## config.mk

```make
export PLATFORM = asap7
export DESIGN_NAME = branch_cond_unit
export DESIGN_NICKNAME = d
export VERILOG_FILES = /design/src/rtl/branch_cond_unit.sv
export SDC_FILE = /design/constraint.sdc
export NUM_CORES = 1
export LEC_CHECK = 0
export ABC_AREA = 1
export BUFFER_PORTS_ARGS = -buffer_cell BUFx3_ASAP7_75t_R
export CAP_MARGIN = 20
export CORE_MARGIN = 1
export CORE_UTILIZATION = 55
export CORNER = BC
export DETAILED_ROUTE_END_ITERATION = 7
export PLACE_DENSITY = 0.8
export SLEW_MARGIN = 40
export SYNTH_ARGS = -nofsm -noshare
export SYNTH_HDL_FRONTEND = slang
export SYNTH_SLANG_ARGS = --single-unit
```

## constraint.sdc

```tcl
# times in ps, capacitances in fF
create_clock -name clk -period 500 [get_ports clk]
set_input_delay 50 -clock clk [delete_from_list [all_inputs] [get_ports clk]]
set_output_delay 50 -clock clk [all_outputs]
set_load 1 [all_outputs]
```

## src/rtl/branch_cond_unit.sv

```systemverilog
// Branch-condition unit: evaluates a 4-bit condition code against the bus, either
// as a single-operand test or as a signed/unsigned compare with latched operand A.
module branch_cond_unit #(
  parameter int W      = 32,
  parameter int CC_LSB = 0,
  parameter int CNT_W  = 16
) (
  input  logic             clk,
  input  logic             rst,
  input  logic [W-1:0]     bus,
  input  logic [W-1:0]     ir,
  input  logic             ld_a,
  input  logic             con_in,
  output logic             con_out,
  output logic             cond_valid,
  output logic             busy,
  output logic [CNT_W-1:0] taken_cnt
);

  typedef enum logic [1:0] {IDLE, EVAL, RES} state_t;

  state_t           state_reg, state_next;
  logic [W-1:0]     a_reg, a_snap_reg, b_reg;
  logic [3:0]       cc_reg;
  logic             z_reg, n_reg, c_reg, v_reg, bz_reg, bs_reg;
  logic             con_out_reg, cond_valid_reg;
  logic [CNT_W-1:0] cnt_reg;
  logic [W:0]       diff;
  logic             start, load_a, cond;
  logic             unused_ir;

  // Only the condition field of ir is consumed.
  assign unused_ir = ^ir;

  always_comb begin
    state_next = state_reg;
    start      = 1'b0;
    case (state_reg)
      IDLE: begin
        if (con_in) begin
          start      = 1'b1;
          state_next = EVAL;
        end
      end
      EVAL:    state_next = RES;
      RES:     state_next = IDLE;
      default: state_next = IDLE;
    endcase
  end

  assign load_a = (state_reg == IDLE) && ld_a && !con_in;
  assign diff   = {1'b0, a_snap_reg} - {1'b0, b_reg};

  // n^v is the signed less-than; c is the unsigned borrow.
  always_comb begin
    cond = 1'b0;
    case (cc_reg)
      4'd0:    cond = 1'b0;
      4'd1:    cond = 1'b1;
      4'd2:    cond = bz_reg;
      4'd3:    cond = !bz_reg;
      4'd4:    cond = !bs_reg;
      4'd5:    cond = bs_reg;
      4'd6:    cond = z_reg;
      4'd7:    cond = !z_reg;
      4'd8:    cond = n_reg ^ v_reg;
      4'd9:    cond = !(n_reg ^ v_reg);
      4'd10:   cond = c_reg;
      4'd11:   cond = !c_reg;
      4'd12:   cond = !z_reg && !(n_reg ^ v_reg);
      4'd13:   cond = z_reg || (n_reg ^ v_reg);
      4'd14:   cond = !z_reg && !c_reg;
      4'd15:   cond = z_reg || c_reg;
      default: cond = 1'b0;
    endcase
  end

  always_ff @(posedge clk) begin
    if (rst) begin
      state_reg      <= IDLE;
      a_reg          <= '0;
      a_snap_reg     <= '0;
      b_reg          <= '0;
      cc_reg         <= '0;
      z_reg          <= 1'b0;
      n_reg          <= 1'b0;
      c_reg          <= 1'b0;
      v_reg          <= 1'b0;
      bz_reg         <= 1'b0;
      bs_reg         <= 1'b0;
      con_out_reg    <= 1'b0;
      cond_valid_reg <= 1'b0;
      cnt_reg        <= '0;
    end else begin
      state_reg      <= state_next;
      cond_valid_reg <= (state_reg == RES);
      if (load_a) begin
        a_reg <= bus;
      end
      if (start) begin
        b_reg      <= bus;
        cc_reg     <= ir[CC_LSB +: 4];
        a_snap_reg <= a_reg;
      end
      if (state_reg == EVAL) begin
        z_reg  <= (diff[W-1:0] == '0);
        n_reg  <= diff[W-1];
        c_reg  <= diff[W];
        v_reg  <= (a_snap_reg[W-1] != b_reg[W-1]) && (diff[W-1] != a_snap_reg[W-1]);
        bz_reg <= (b_reg == '0);
        bs_reg <= b_reg[W-1];
      end
      if (state_reg == RES) begin
        con_out_reg <= cond;
        if (cond && (cnt_reg != {CNT_W{1'b1}})) begin
          cnt_reg <= cnt_reg + CNT_W'(1);
        end
      end
    end
  end

  assign busy       = (state_reg == EVAL) || (state_reg == RES);
  assign con_out    = con_out_reg;
  assign cond_valid = cond_valid_reg;
  assign taken_cnt  = cnt_reg;

endmodule

```

==> metrics.md, run 1 <==
| Metric | Value |
|---|---|
| Run status | finished, final reports clean |
| Clock tree buffer depth | 2 |
| First-pass GRT wire length | around 3.8 mm |
| Clock sink count | around 130 |
| Power Density | 10390 mW/mm2 |
| CTS buffer count | 17 |
| Worst slew margin | 0.4070 |
| Synth unique cells | 35 |
| Post-route ant nets | 0 |
| Max VDD drop | slightly above 4000 uV |
| Max Cap Violations | 0 |
| Worst Hold Class | in2reg |
| Core Area | 223.7 um2 |
| Power share of the clock group | 0.338 |
| Switching share of power | 0.3481 |
| Avg Inst Size Synth | around 0.12 um2 |
| Reg-to-reg startpoint | b_reg[2] |
| Hpwl dp | 1.742 mm |
| Worst hold path depth | 2 |
| Pwr Total | between 1 and 1.5 mW |
| Fin cells | approximately 1200 |
| Vias in the first global route | 7976 |
| Register Area | roughly 37 um2 |
| Count of final setup violators | 0 |
| Cells after Synth | between 1000 and 1500 |
| Per-cell routed wire length | 1.855 um |
| Reg-to-reg critical path endpoint | z_reg |
| Share of cells above drive strength 1 | 0.3345 |
| Final Core Density | 0.6245 |
| Synthesized net count | about 1100 |
| M2 wire length | 871 um |
| M3 routed WL | between 1 and 1.5 mm |
| Initial DRC count | between 150 and 200 |
| Clk Latency, worst-skew pair | 63 ps |
| Final hold vios | 0 |
| Nets@finish | ~1200 |
| Cells after DPL | between 1000 and 1500 |
| Area grow syn2layout | 11.24% |
| Fin crit share | 0.5506 |
| Row count | 55 |
| Worst-margin pin slew | about 190 ps |
| Area after DPL | between 100 and 150 um2 |
| Reg2Reg Depth | 14 |
| Internal | about 0.95 mW |
| Gr ovfl total | 0 |
| Ys flop type | DFFHQNx1 |
| Die footprint | 292.8 um2 |
| Slew Limit Fails | 0 |
| WHS Endpoint | b_reg[1] |
| Part of the power in registers | 0.309 |
| Setup TNS | 0 ps |
| P_leak | 89.31 nW |
| GP Congestion | between 0.5 and 0.6 |
| Max Clk Rate | between 3 and 4 GHz |
| DIE WIDTH | around 17 um |
| DR pass1 iterations | 4 |
| Die Ht | between 15 and 20 um |
| Via density | 7.015 |
| Fill count | ~1100 |
| Post-CTS Setup Inserts | 0 |
| Min-delay src | bus[1] |
| WL M4 | roughly 200 um |
| Mapped cell area | 125.6 um2 |
| DRC | 0 |
| Crit-path max FO | 5 |
| Min Tclk post-route | between 200 and 300 ps |
| Top Metal Used | M5 |
| Clk slew on worst S/H paths | around 13 ps |
| TritonCTS clock tree | done |
| Post-synthesis sequential area ratio | 0.2925 |
| Post-synthesis register bit count | 126 |
| Sw Pwr | 0.5052 mW |
| Crit Path Class | reg2reg |
| H-tree depth | 4 |
| Gr usage total | 0.09494 |
| ANT cells | 0 |
| Synth Warn # | 1 |
| Startpoint types | register |
| Total number of vias | around 8500 |
| Root Driver | BUFx4 |
| IO Count | 87 |
| DRT Wirelength | between 2 and 2.5 mm |
| Port bufs | between 50 and 60 |
| Initial Utilization | 0.5614 |
| Post-route cell area | approximately 140 um2 |
| FF-to-FF setup slack | about 220 ps |
| RSZ-0062 raised after global routing | false |
| CP Capture Type | register |
| Setup Skew | 5.992 ps |
| Largest net degree at the start of global routing | 76 |
| Combinational share of power | 0.353 |
| Async SR Flop Fraction | 0 |
| Worst path required time | 548 ps |
| Multi-input gate area | 79.02 um2 |
| Crit path DAT | 323 ps |
==> how the worst max path moves through the flow <==
stage,start,endpoint,slack (ps),depth (start not counted)
2_1_floorplan,b_reg[12],z_reg,255,14
3_3_place_gp,b_reg[2],z_reg,225,14
3_5_place_dp,b_reg[2],z_reg,224,14
4_1_cts,b_reg[2],z_reg,224,14
5_1_grt,b_reg[2],z_reg,216,14
6_report,b_reg[2],z_reg,225,14
==> per-layer routing <==
metal	global-route usage	vias to the layer above
M4	0.02545	42
M5	0.01940	0
M3	0.1949	372
M6	0	0
M7	0	-
M2	0.2210	4624
M1	-	3450
==> cell families (layout without fill, tap and decap cells) <==
| logic type | after synthesis | after routing | synth area share |
|---|---|---|---|
| flip-flops | 126 | 126 | 0.2925 |
| AO/OA/AOI/OAI | 327 | 327 | 0.2847 |
| adder cells (fa/ha/maj) | 2 | 2 | 0.002089 |
| buffers and inverters | 178 | 254 | 0.07847 |
| XOR/XNOR | 62 | 62 | 0.08091 |
| AND/OR/NAND/NOR | 329 | 329 | 0.2613 |
==> cell usage in the layout, fill, tap and decap left out, types with 16 or more instances in the layout <==
master / count
NAND2x1: 142
DFFHQNx1: 126
INVx1: 114
AOI21x1: 97
OA21x2: 73
NOR2x1: 67
OAI21x1: 66
BUFx3: 61
AO21x1: 52
OA211x2: 36
XOR2x2: 33
BUFx2: 23
NOR2x2: 21
AND2x2: 20
NAND2x2: 19
INVx2: 17
AND3x1: 17
BUFx10: 16
==> cell usage after synthesis (all sizes together), types with 5 or more instances <==
library cell | n | share of area
NAND3 | 10 | 0.013
BUF | 42 | 0.028
OA21 | 73 | 0.059
XNOR2 | 24 | 0.032
AO21 | 52 | 0.036
AND4 | 6 | 0.0049
XOR2 | 38 | 0.049
NOR3 | 6 | 0.0077
AOI21 | 97 | 0.090
NAND2 | 161 | 0.12
AND2 | 23 | 0.017
OAI21 | 66 | 0.061
DFFHQN | 126 | 0.29
OA211 | 36 | 0.033
AND5 | 8 | 0.0074
INV | 136 | 0.050
OR2 | 5 | 0.0035
NOR2 | 88 | 0.071
AND3 | 18 | 0.013
==> power by group through the flow <==
stage	clock network, mW	registers, mW	logic, mW
2_1_floorplan	0	0.453	0.464
3_3_place_gp	0	0.460	0.500
3_5_place_dp	0	0.460	0.504
4_1_cts	0.492	0.449	0.508
5_1_grt	0.503	0.451	0.534
6_report	0.490	0.449	0.512
==> cell type report <==
type	count	area share
multi-input cells	720	0.5656
flip-flops and latches	126	0.2630
repair buffers	86	0.05792
inverters	136	0.04550
clock buffers	25	0.03871
well taps	110	0.02296
clock inverters	7	0.006365
==> worst max-delay path: stages (launching register included) <==
cell and delay [ps]:
DFFHQNx1 56, INVx2 13, NOR2x1 18, OAI21x1 25, NAND2x1 10, OAI21x1 24, NOR2x2 14, NOR2x1 13
XOR2x2 26, NAND2x1 7, NOR2x1 8, NAND2x1 9, NOR3x1 12, NAND3x1 12, AOI21x1 10
==> through the flow <==
step           setup slack (ps)  hold WS (ps)
5_1_grt                   216.2       0.03723
4_1_cts                   224.5       0.05059
6_report                  224.7         2.337
3_3_place_gp              225.5         36.58
3_5_place_dp              224.4         37.29
2_1_floorplan             255.4         35.19
==> timing repair <==
action / CTS / global route
resized for setup: 0 / 0
hold buffers: 11 / 10
endpoints found under the hold margin: 11 / 10
No activity file was read; power rests on OpenSTA's default activity.
==> run 2, diff against run 1 <==
- clock period: 500 -> 260 ps (I/O delays scaled with it)
==> metrics.md, run 2 (same netlist as run 1, synthesis figures left out) <==
| Metric | Value |
|---|---|
| Run status | finished, final reports clean |
| Core Area | 223.7 um2 (unchanged) |
| Largest net degree at the start of global routing | 76 (unchanged) |
| Worst hold path depth | 4 (+2) |
| Die footprint | 292.8 um2 (unchanged) |
| Port bufs | 58 (unchanged) |
| GP Congestion | 0.5670 (-0.94%) |
| Hpwl dp | 1.804 mm (+3.6%) |
| Most common cell after layout, fill and taps aside | NAND2x1 |
| Total number of vias | 9167 (+8.0%) |
| Root Driver | BUFx4 |
| Power Density | 19060 mW/mm2 (+84%) |
| Vias in the first global route | 8729 (+9.4%) |
| Power share of the clock group | 0.323 (-0.015) |
| Min Tclk post-route | 258.9 ps (-16.34 ps) |
| P_leak | 99.01 nW (+11%) |
| Area after DPL | 138.1 um2 (+5.2%) |
| Crit Path Class | reg2reg |
| Combinational share of power | 0.384 (+0.031) |
| Nets@finish | 1303 (+13%) |
| Post-route cell area | 151.1 um2 (+8.1%) |
| Initial DRC count | 190 (+0.53%) |
| Worst-margin pin slew | 140.4 ps (-49.40 ps) |
| TritonCTS clock tree | done |
| First-pass GRT wire length | 3.979 mm (+6.1%) |
| Max VDD drop | 6090 uV (+51%) |
| Pre-CTS setup slack | 1.028 ps (-223.4 ps) |
| RSZ-0062 raised after global routing | true |
| Final hold slack | 2.397 ps (+0.05971 ps) |
| IO Count | 87 (unchanged) |
| Reg2Reg Depth | 12 (-2) |
| CTS buffer count | 17 (unchanged) |
| DR pass1 iterations | 4 (unchanged) |
| Clk Latency, worst-skew pair | 67 ps (+4 ps) |
| H-tree depth | 4 (unchanged) |
| Max Clk Rate | 3.862 GHz (+6.3%) |
| Per-cell routed wire length | 1.781 um (-3.9%) |
| Post-route ant nets | 0 (unchanged) |
| Share of cells above drive strength 1 | 0.4135 (+0.07892) |
| DRT Wirelength | 2.419 mm (+7.8%) |
| Row count | 55 (unchanged) |
| Fin crit share | 0.9960 (+0.4454) |
| Final hold vios | 0 (unchanged) |
| CP Capture Type | register |
| Worst slew margin | 0.5614 (+0.1544) |
| Clock tree buffer depth | 2 (unchanged) |
| Area grow syn2layout | 20.28% |
| Part of the power in registers | 0.293 (-0.016) |
| Via density | 6.750 (-3.8%) |
| DRC | 0 (unchanged) |
| Worst Hold Class | in2reg |
| Commonest non-fill, non-tap cells in the layout | NAND2x1, BUFx3, DFFHQNx1 |
| Worst setup margin | 1.051 ps (-223.7 ps) |
| DIE WIDTH | 17.11 um (unchanged) |
| Crit path DAT | 310 ps (-13 ps) |
| Worst path required time | 311 ps (-237 ps) |
| Switching share of power | 0.3471 (-0.0009807) |
| Clock sink count | 126 (unchanged) |
| Count of final setup violators | 0 (unchanged) |
| Gr ovfl total | 0 (unchanged) |
| Sw Pwr | 0.9999 mW (+98%) |
| Setup Skew | 9.154 ps (+3.162 ps) |
| Internal | 1.880 mW (+99%) |
| Max Cap Violations | 0 (unchanged) |
| ANT cells | 0 (unchanged) |
| Crit-path max FO | 5 (unchanged) |
| Gr usage total | 0.1009 (+0.005942) |
| Initial Utilization | 0.5614 (unchanged) |
| Slew Limit Fails | 0 (unchanged) |
| Setup TNS | 0 ps (unchanged) |
| Clk slew on worst S/H paths | 13 ps (about the same) |
| Startpoint types | register |
| Die Ht | 17.11 um (unchanged) |
==> run 2: changes by cell type in the layout (fill, tap and decap cells not counted), sizes merged <==
cell  before  now
BUF      111  259
==> run 2: worst max-delay path: stages (launching register included) <==
cell and delay, ps:
DFFHQNx1 45, XOR2x2 40, NOR2x2 17, NAND2x2 18
NOR2x2 13, NAND2x1 13, AOI21x1 12, NOR2x1 16
XOR2x1 23, NAND2x1 10, NOR3x1 10, NAND3x1 12
AOI21x1 10
==> run 2: final timing paths <==
check | start | end | slack, ps
worst min-delay path | bus[16] | b_reg[16] | 2
worst max-delay path | b_reg[15] | z_reg | 1
worst max register to register | b_reg[15] | z_reg | 1
worst min register to register | a_reg[2] | a_snap_reg[2] | 35
==> run 2: layer usage <==
metal	wire length, um	track usage	vias to the layer above
M3	1237	0.2096	432
M1	-	-	3752
M7	0	0	-
M4	225	0.02361	41
M5	44	0.02320	0
M6	0	0	0
M2	912	0.2327	4942
==> run 2: power groups by stage <==
stage	registers, mW	logic, mW	clock network (mW)
finish	0.844	1.11	0.929
global route	0.847	1.15	0.953
CTS	0.845	1.10	0.929
detailed placement	0.865	1.07	0
global placement	0.864	1.06	0
floorplan	0.871	0.893	0
==> run 2: per-stage QoR <==
stage	cells	util	total power, mW
global route	1358	0.6753	2.953
global placement	1235	0.6174	1.924
CTS	1343	0.6698	2.872
floorplan	1024	-	1.764
detailed placement	1235	0.6174	1.933
finish	1358	0.6753	2.880
==> run 2: layout make-up <==
class / count / area (um2)
sequential: 126 / 36.74
fill: 1047 / 72.65
tap: 110 / 3.208
multi-input combinational: 720 / 79.13
clock inverter: 7 / 0.8894
clock buffer: 25 / 5.293
timing repair buffer: 234 / 19.46
inverter: 136 / 6.357
==> run 2: what timing repair did <==
action / 4_1_cts / 5_1_grt
resized for setup: 0 / 1
setup buffers: 0 / 2
endpoints found under the setup margin: 0 / 2
hold endpoints to repair: 68 / 13
hold buffers: 76 / 13
==> run 3, diff against run 2 <==
- ABC_AREA: 1 -> default
- CELL_PAD_IN_SITES_DETAIL_PLACEMENT: default -> 0
- CELL_PAD_IN_SITES_GLOBAL_PLACEMENT: default -> 1
- CORE_UTILIZATION: 55 -> 48
- PLACE_DENSITY: 0.8 -> 0.87
==> metrics.md, run 3 <==
| Metric | Value |
|---|---|
| Worst-margin pin slew | 147.1 ps (+6.745 ps) |
| DRC | 0 (unchanged) |
| Clk Latency, worst-skew pair | 65 ps (-2 ps) |
| Setup Skew | 6.070 ps (-3.085 ps) |
| Final hold vios | 0 (unchanged) |
| Core Area | 229.4 um2 (+2.5%) |
| First-pass GRT wire length | 3.912 mm (-1.7%) |
| FF-to-FF setup slack | -37 ps (-38 ps) |
| Crit Path Class | reg2reg |
| Pre-CTS setup slack | -43.94 ps (-44.97 ps) |
| Most common cell in the netlist | NAND2x1 |
| Die Ht | 17.23 um (+0.71%) |
| Top Family by Delay on Critical Path | simple AND/OR/NAND/NOR gates |
| Crit-path max FO | 3 (-2) |
| Total number of vias | 8938 (-2.5%) |
| Min-delay src | bus[2] |
| Most common cell after layout, fill and taps aside | BUFx3 |
| Post-route ant nets | 0 (unchanged) |
| Leading area contributor after synthesis | DFFHQNx1 |
| Area contributors post-synth | DFFHQNx1, OA211x2, NAND2x1, XNOR2x2, AND2x2 |
| Cell repeated most along the worst path | OR3x1 |
| Startpoint types | register |
| Avg Inst Size Synth | 0.1288 um2 (+5.0%) |
| Area after DPL | 132.1 um2 (-4.4%) |
| H-tree depth | 4 (unchanged) |
| Simple-Gate Fraction of Synth Area | 0.2625 (+0.001243) |
| Slowest CP cell | DFFHQNx1 |
| Area grow syn2layout | 30.10% |
| Fraction of synthesized cell area in xor and xnor cells | 0.08062 (-0.0002877) |
| Reg-to-reg critical path endpoint | taken_cnt[14] |
| DR pass1 iterations | 4 (unchanged) |
| Combinational share of power | 0.363 (-0.021) |
| CP Capture Type | register |
| Gr ovfl total | 0 (unchanged) |
| Mapped cell area | 111.4 um2 (-11%) |
| Clock tree buffer depth | 2 (unchanged) |
| Worst path max stage delay | 41 ps (-4 ps) |
| Max Cap Violations | 0 (unchanged) |
| DIE WIDTH | 17.23 um (+0.71%) |
| Gr usage total | 0.09813 (-0.002752) |
| Per-cell routed wire length | 1.863 um (+4.6%) |
| Port bufs | 58 (unchanged) |
| Run status | complete, but fails checks |
| Yosys top cell area share | 0.3298 (+0.03729) |
| Compound-Gate Fraction of Synth Area | 0.2424 (-0.04236) |
| Power share of the clock group | 0.328 (+0.005) |
| Post-route cell area | 144.9 um2 (-4.1%) |
| Main combinational cell family by area after synthesis | simple AND/OR/NAND/NOR gates |
| ANT cells | 0 (unchanged) |
| CP cell instances | XOR2x2 > OR3x1 > AND2x2 > OA33x2 > AO31x2 > BUFx3 > BUFx6f > OR3x4 > OR3x1 > OR3x1 > XNOR2x2 > AND2x2 |
| Row count | 56 (+1.8%) |
| Clk slew on worst S/H paths | 13 ps (about the same) |
| Largest net degree at the start of global routing | 122 (+61%) |
| Count of final setup violators | 10 (+10) |
| Sw Pwr | 0.8474 mW (-15%) |
| Die footprint | 297.0 um2 (+1.4%) |
| Max Clk Rate | 3.369 GHz (-13%) |
| Ys flop type | DFFHQNx1 |
| WP buf/inv | 2 (+2) |
| Post-synthesis sequential area ratio | 0.3298 (+0.03729) |
| GP Congestion | 0.5861 (+3.4%) |
| CTS buffer count | 17 (unchanged) |
| Setup TNS | -258.2 ps (-258.2 ps) |
| DRT Wirelength | 2.375 mm (-1.8%) |
| Reg2Reg Depth | 12 (unchanged) |
| Async SR Flop Fraction | 0 (unchanged) |
| Adder-Cell Fraction of Synth Area | 0.02120 (+0.01911) |
| P_leak | 105.7 nW (+6.7%) |
| Switching share of power | 0.3096 (-0.03759) |
| Slew Limit Fails | 0 (unchanged) |
| Vias in the first global route | 8548 (-2.1%) |
| Hpwl dp | 1.686 mm (-6.6%) |
| Internal | 1.890 mW (+0.51%) |
| Top post-synthesis cells by count | NAND2x1, DFFHQNx1, OA211x2 |
| Synth unique cells | 43 (+23%) |
| WHS Endpoint | a_reg[2] |
| TritonCTS clock tree | done |
| Via density | 7.010 (+3.8%) |
| Worst slew margin | 0.5403 (-0.02108) |
| IO Count | 87 (unchanged) |
| Max VDD drop | 6141 uV (+0.83%) |
| Synthesized net count | 933 (-15%) |
| Worst path required time | 315 ps (+4 ps) |
| Worst setup margin | -36.80 ps (-37.85 ps) |
| Failing checks | setup timing |
| Part of the power in registers | 0.309 (+0.016) |
| Root Driver | BUFx4 |
| Share of cells above drive strength 1 | 0.5761 (+0.1626) |
| Fin crit share | 1.142 (+0.1456) |
| Initial Utilization | 0.4856 (-0.07585) |
| Crit path DAT | 352 ps (+42 ps) |
| Power Density | 18890 mW/mm2 (-0.93%) |
| Cells after Synth | 865 (-16%) |
| Pwr Total | 2.737 mW (-5.0%) |
| Reg-to-reg startpoint | n_reg |
| Worst hold path depth | 4 (unchanged) |
| Post-synthesis register bit count | 126 (unchanged) |
| Clock sink count | 126 (unchanged) |
| Synth Warn # | 1 (unchanged) |
| Worst Hold Class | in2reg |
| Min Tclk post-route | 296.8 ps (+37.85 ps) |
| RSZ-0062 raised after global routing | true |
| Nets@finish | 1218 (-6.5%) |
| Final Core Density | 0.6317 (-0.04353) |
| Commonest non-fill, non-tap cells in the layout | BUFx3, NAND2x1, DFFHQNx1 |
| Initial DRC count | 193 (+1.6%) |
| Fill count | 1107 (+5.7%) |
run 3: cell count changes in the layout (fill, tap and decap cells not counted), sizes merged, moves of 27 or more:
cell	previous run	this run
OAI21	66	6
OA21	73	19
OA211	36	124
AO21	52	25
INV	142	87
BUF	259	333
NAND2	161	127
NOR2	88	7
AOI21	97	11
run 3: worst min-delay path: cells and delay by family:
family                 cells  cell delay [ps]
AOI/OAI and AO/OA          1               21
buffers and inverters      3               34
run 3: cell families after synthesis:
family | count (synthesis)
compound gates | 224
xor+xnor | 56
fa+ha+maj | 18
buf+inv | 126
flops | 126
simple gates | 315
run 3: what timing repair did:
item,in CTS,in global routing
gates resized for setup,4,6
endpoints found under the hold margin,73,0
setup endpoints to repair,11,11
hold buffers,71,0
cloned,0,0
pin swaps,19,15
setup buffers,6,4
run 3: per-layer routing:
layer | track usage | routed length (um) | vias up | part of all wire
M1 | - | - | 3633 | -
M5 | 0.02652 | 58 | 0 | 0.024
M7 | 0 | 0 | - | 0
M3 | 0.2022 | 1210 | 380 | 0.51
M2 | 0.2223 | 932 | 4857 | 0.39
M4 | 0.02510 | 173 | 68 | 0.073
M6 | 0 | 0 | 0 | 0
run 3: stage by stage:
| step | hold WS, ps | instances |
|---|---|---|
| final | 4.621 | 1275 |
| after global routing | 1.749 | 1275 |
| after CTS | 3.249 | 1272 |
| after detailed placement | 39.73 | 1163 |
| after global placement | 39.41 | 1163 |
| after floorplan | 36.82 | 865 |
run 3: area by class of cell:
type / instances / area [um2] / share of cell area
Clock buffer: 20 / 4.359 / 0.03008
Clock inverter: 12 / 2.202 / 0.01519
Inverter: 79 / 3.543 / 0.02444
Multi-Input combinational cell: 613 / 67.81 / 0.4679
Sequential cell: 126 / 36.74 / 0.2535
Tap cell: 112 / 3.266 / 0.02253
Timing Repair Buffer: 313 / 27.02 / 0.1864
run 3: power groups by stage:
stage	Combinational, mW	Clock [mW]	Sequential, mW
4_1_cts	0.987	0.902	0.847
3_5_place_dp	0.949	0	0.867
6_report	0.994	0.897	0.846
3_3_place_gp	0.945	0	0.867
2_1_floorplan	0.714	0	0.866
5_1_grt	1.03	0.927	0.849
run 3: worst max path at each step:
stage	from	cells after the start	slack, ps	endpoint
floorplan	cc_reg[1]	12	-57	taken_cnt[15]
global placement	cc_reg[1]	12	-42	taken_cnt[15]
detailed placement	cc_reg[1]	12	-44	taken_cnt[15]
CTS	a_snap_reg[4]	12	-35	z_reg
global route	n_reg	11	-44	taken_cnt[15]
finish	n_reg	12	-37	taken_cnt[14]
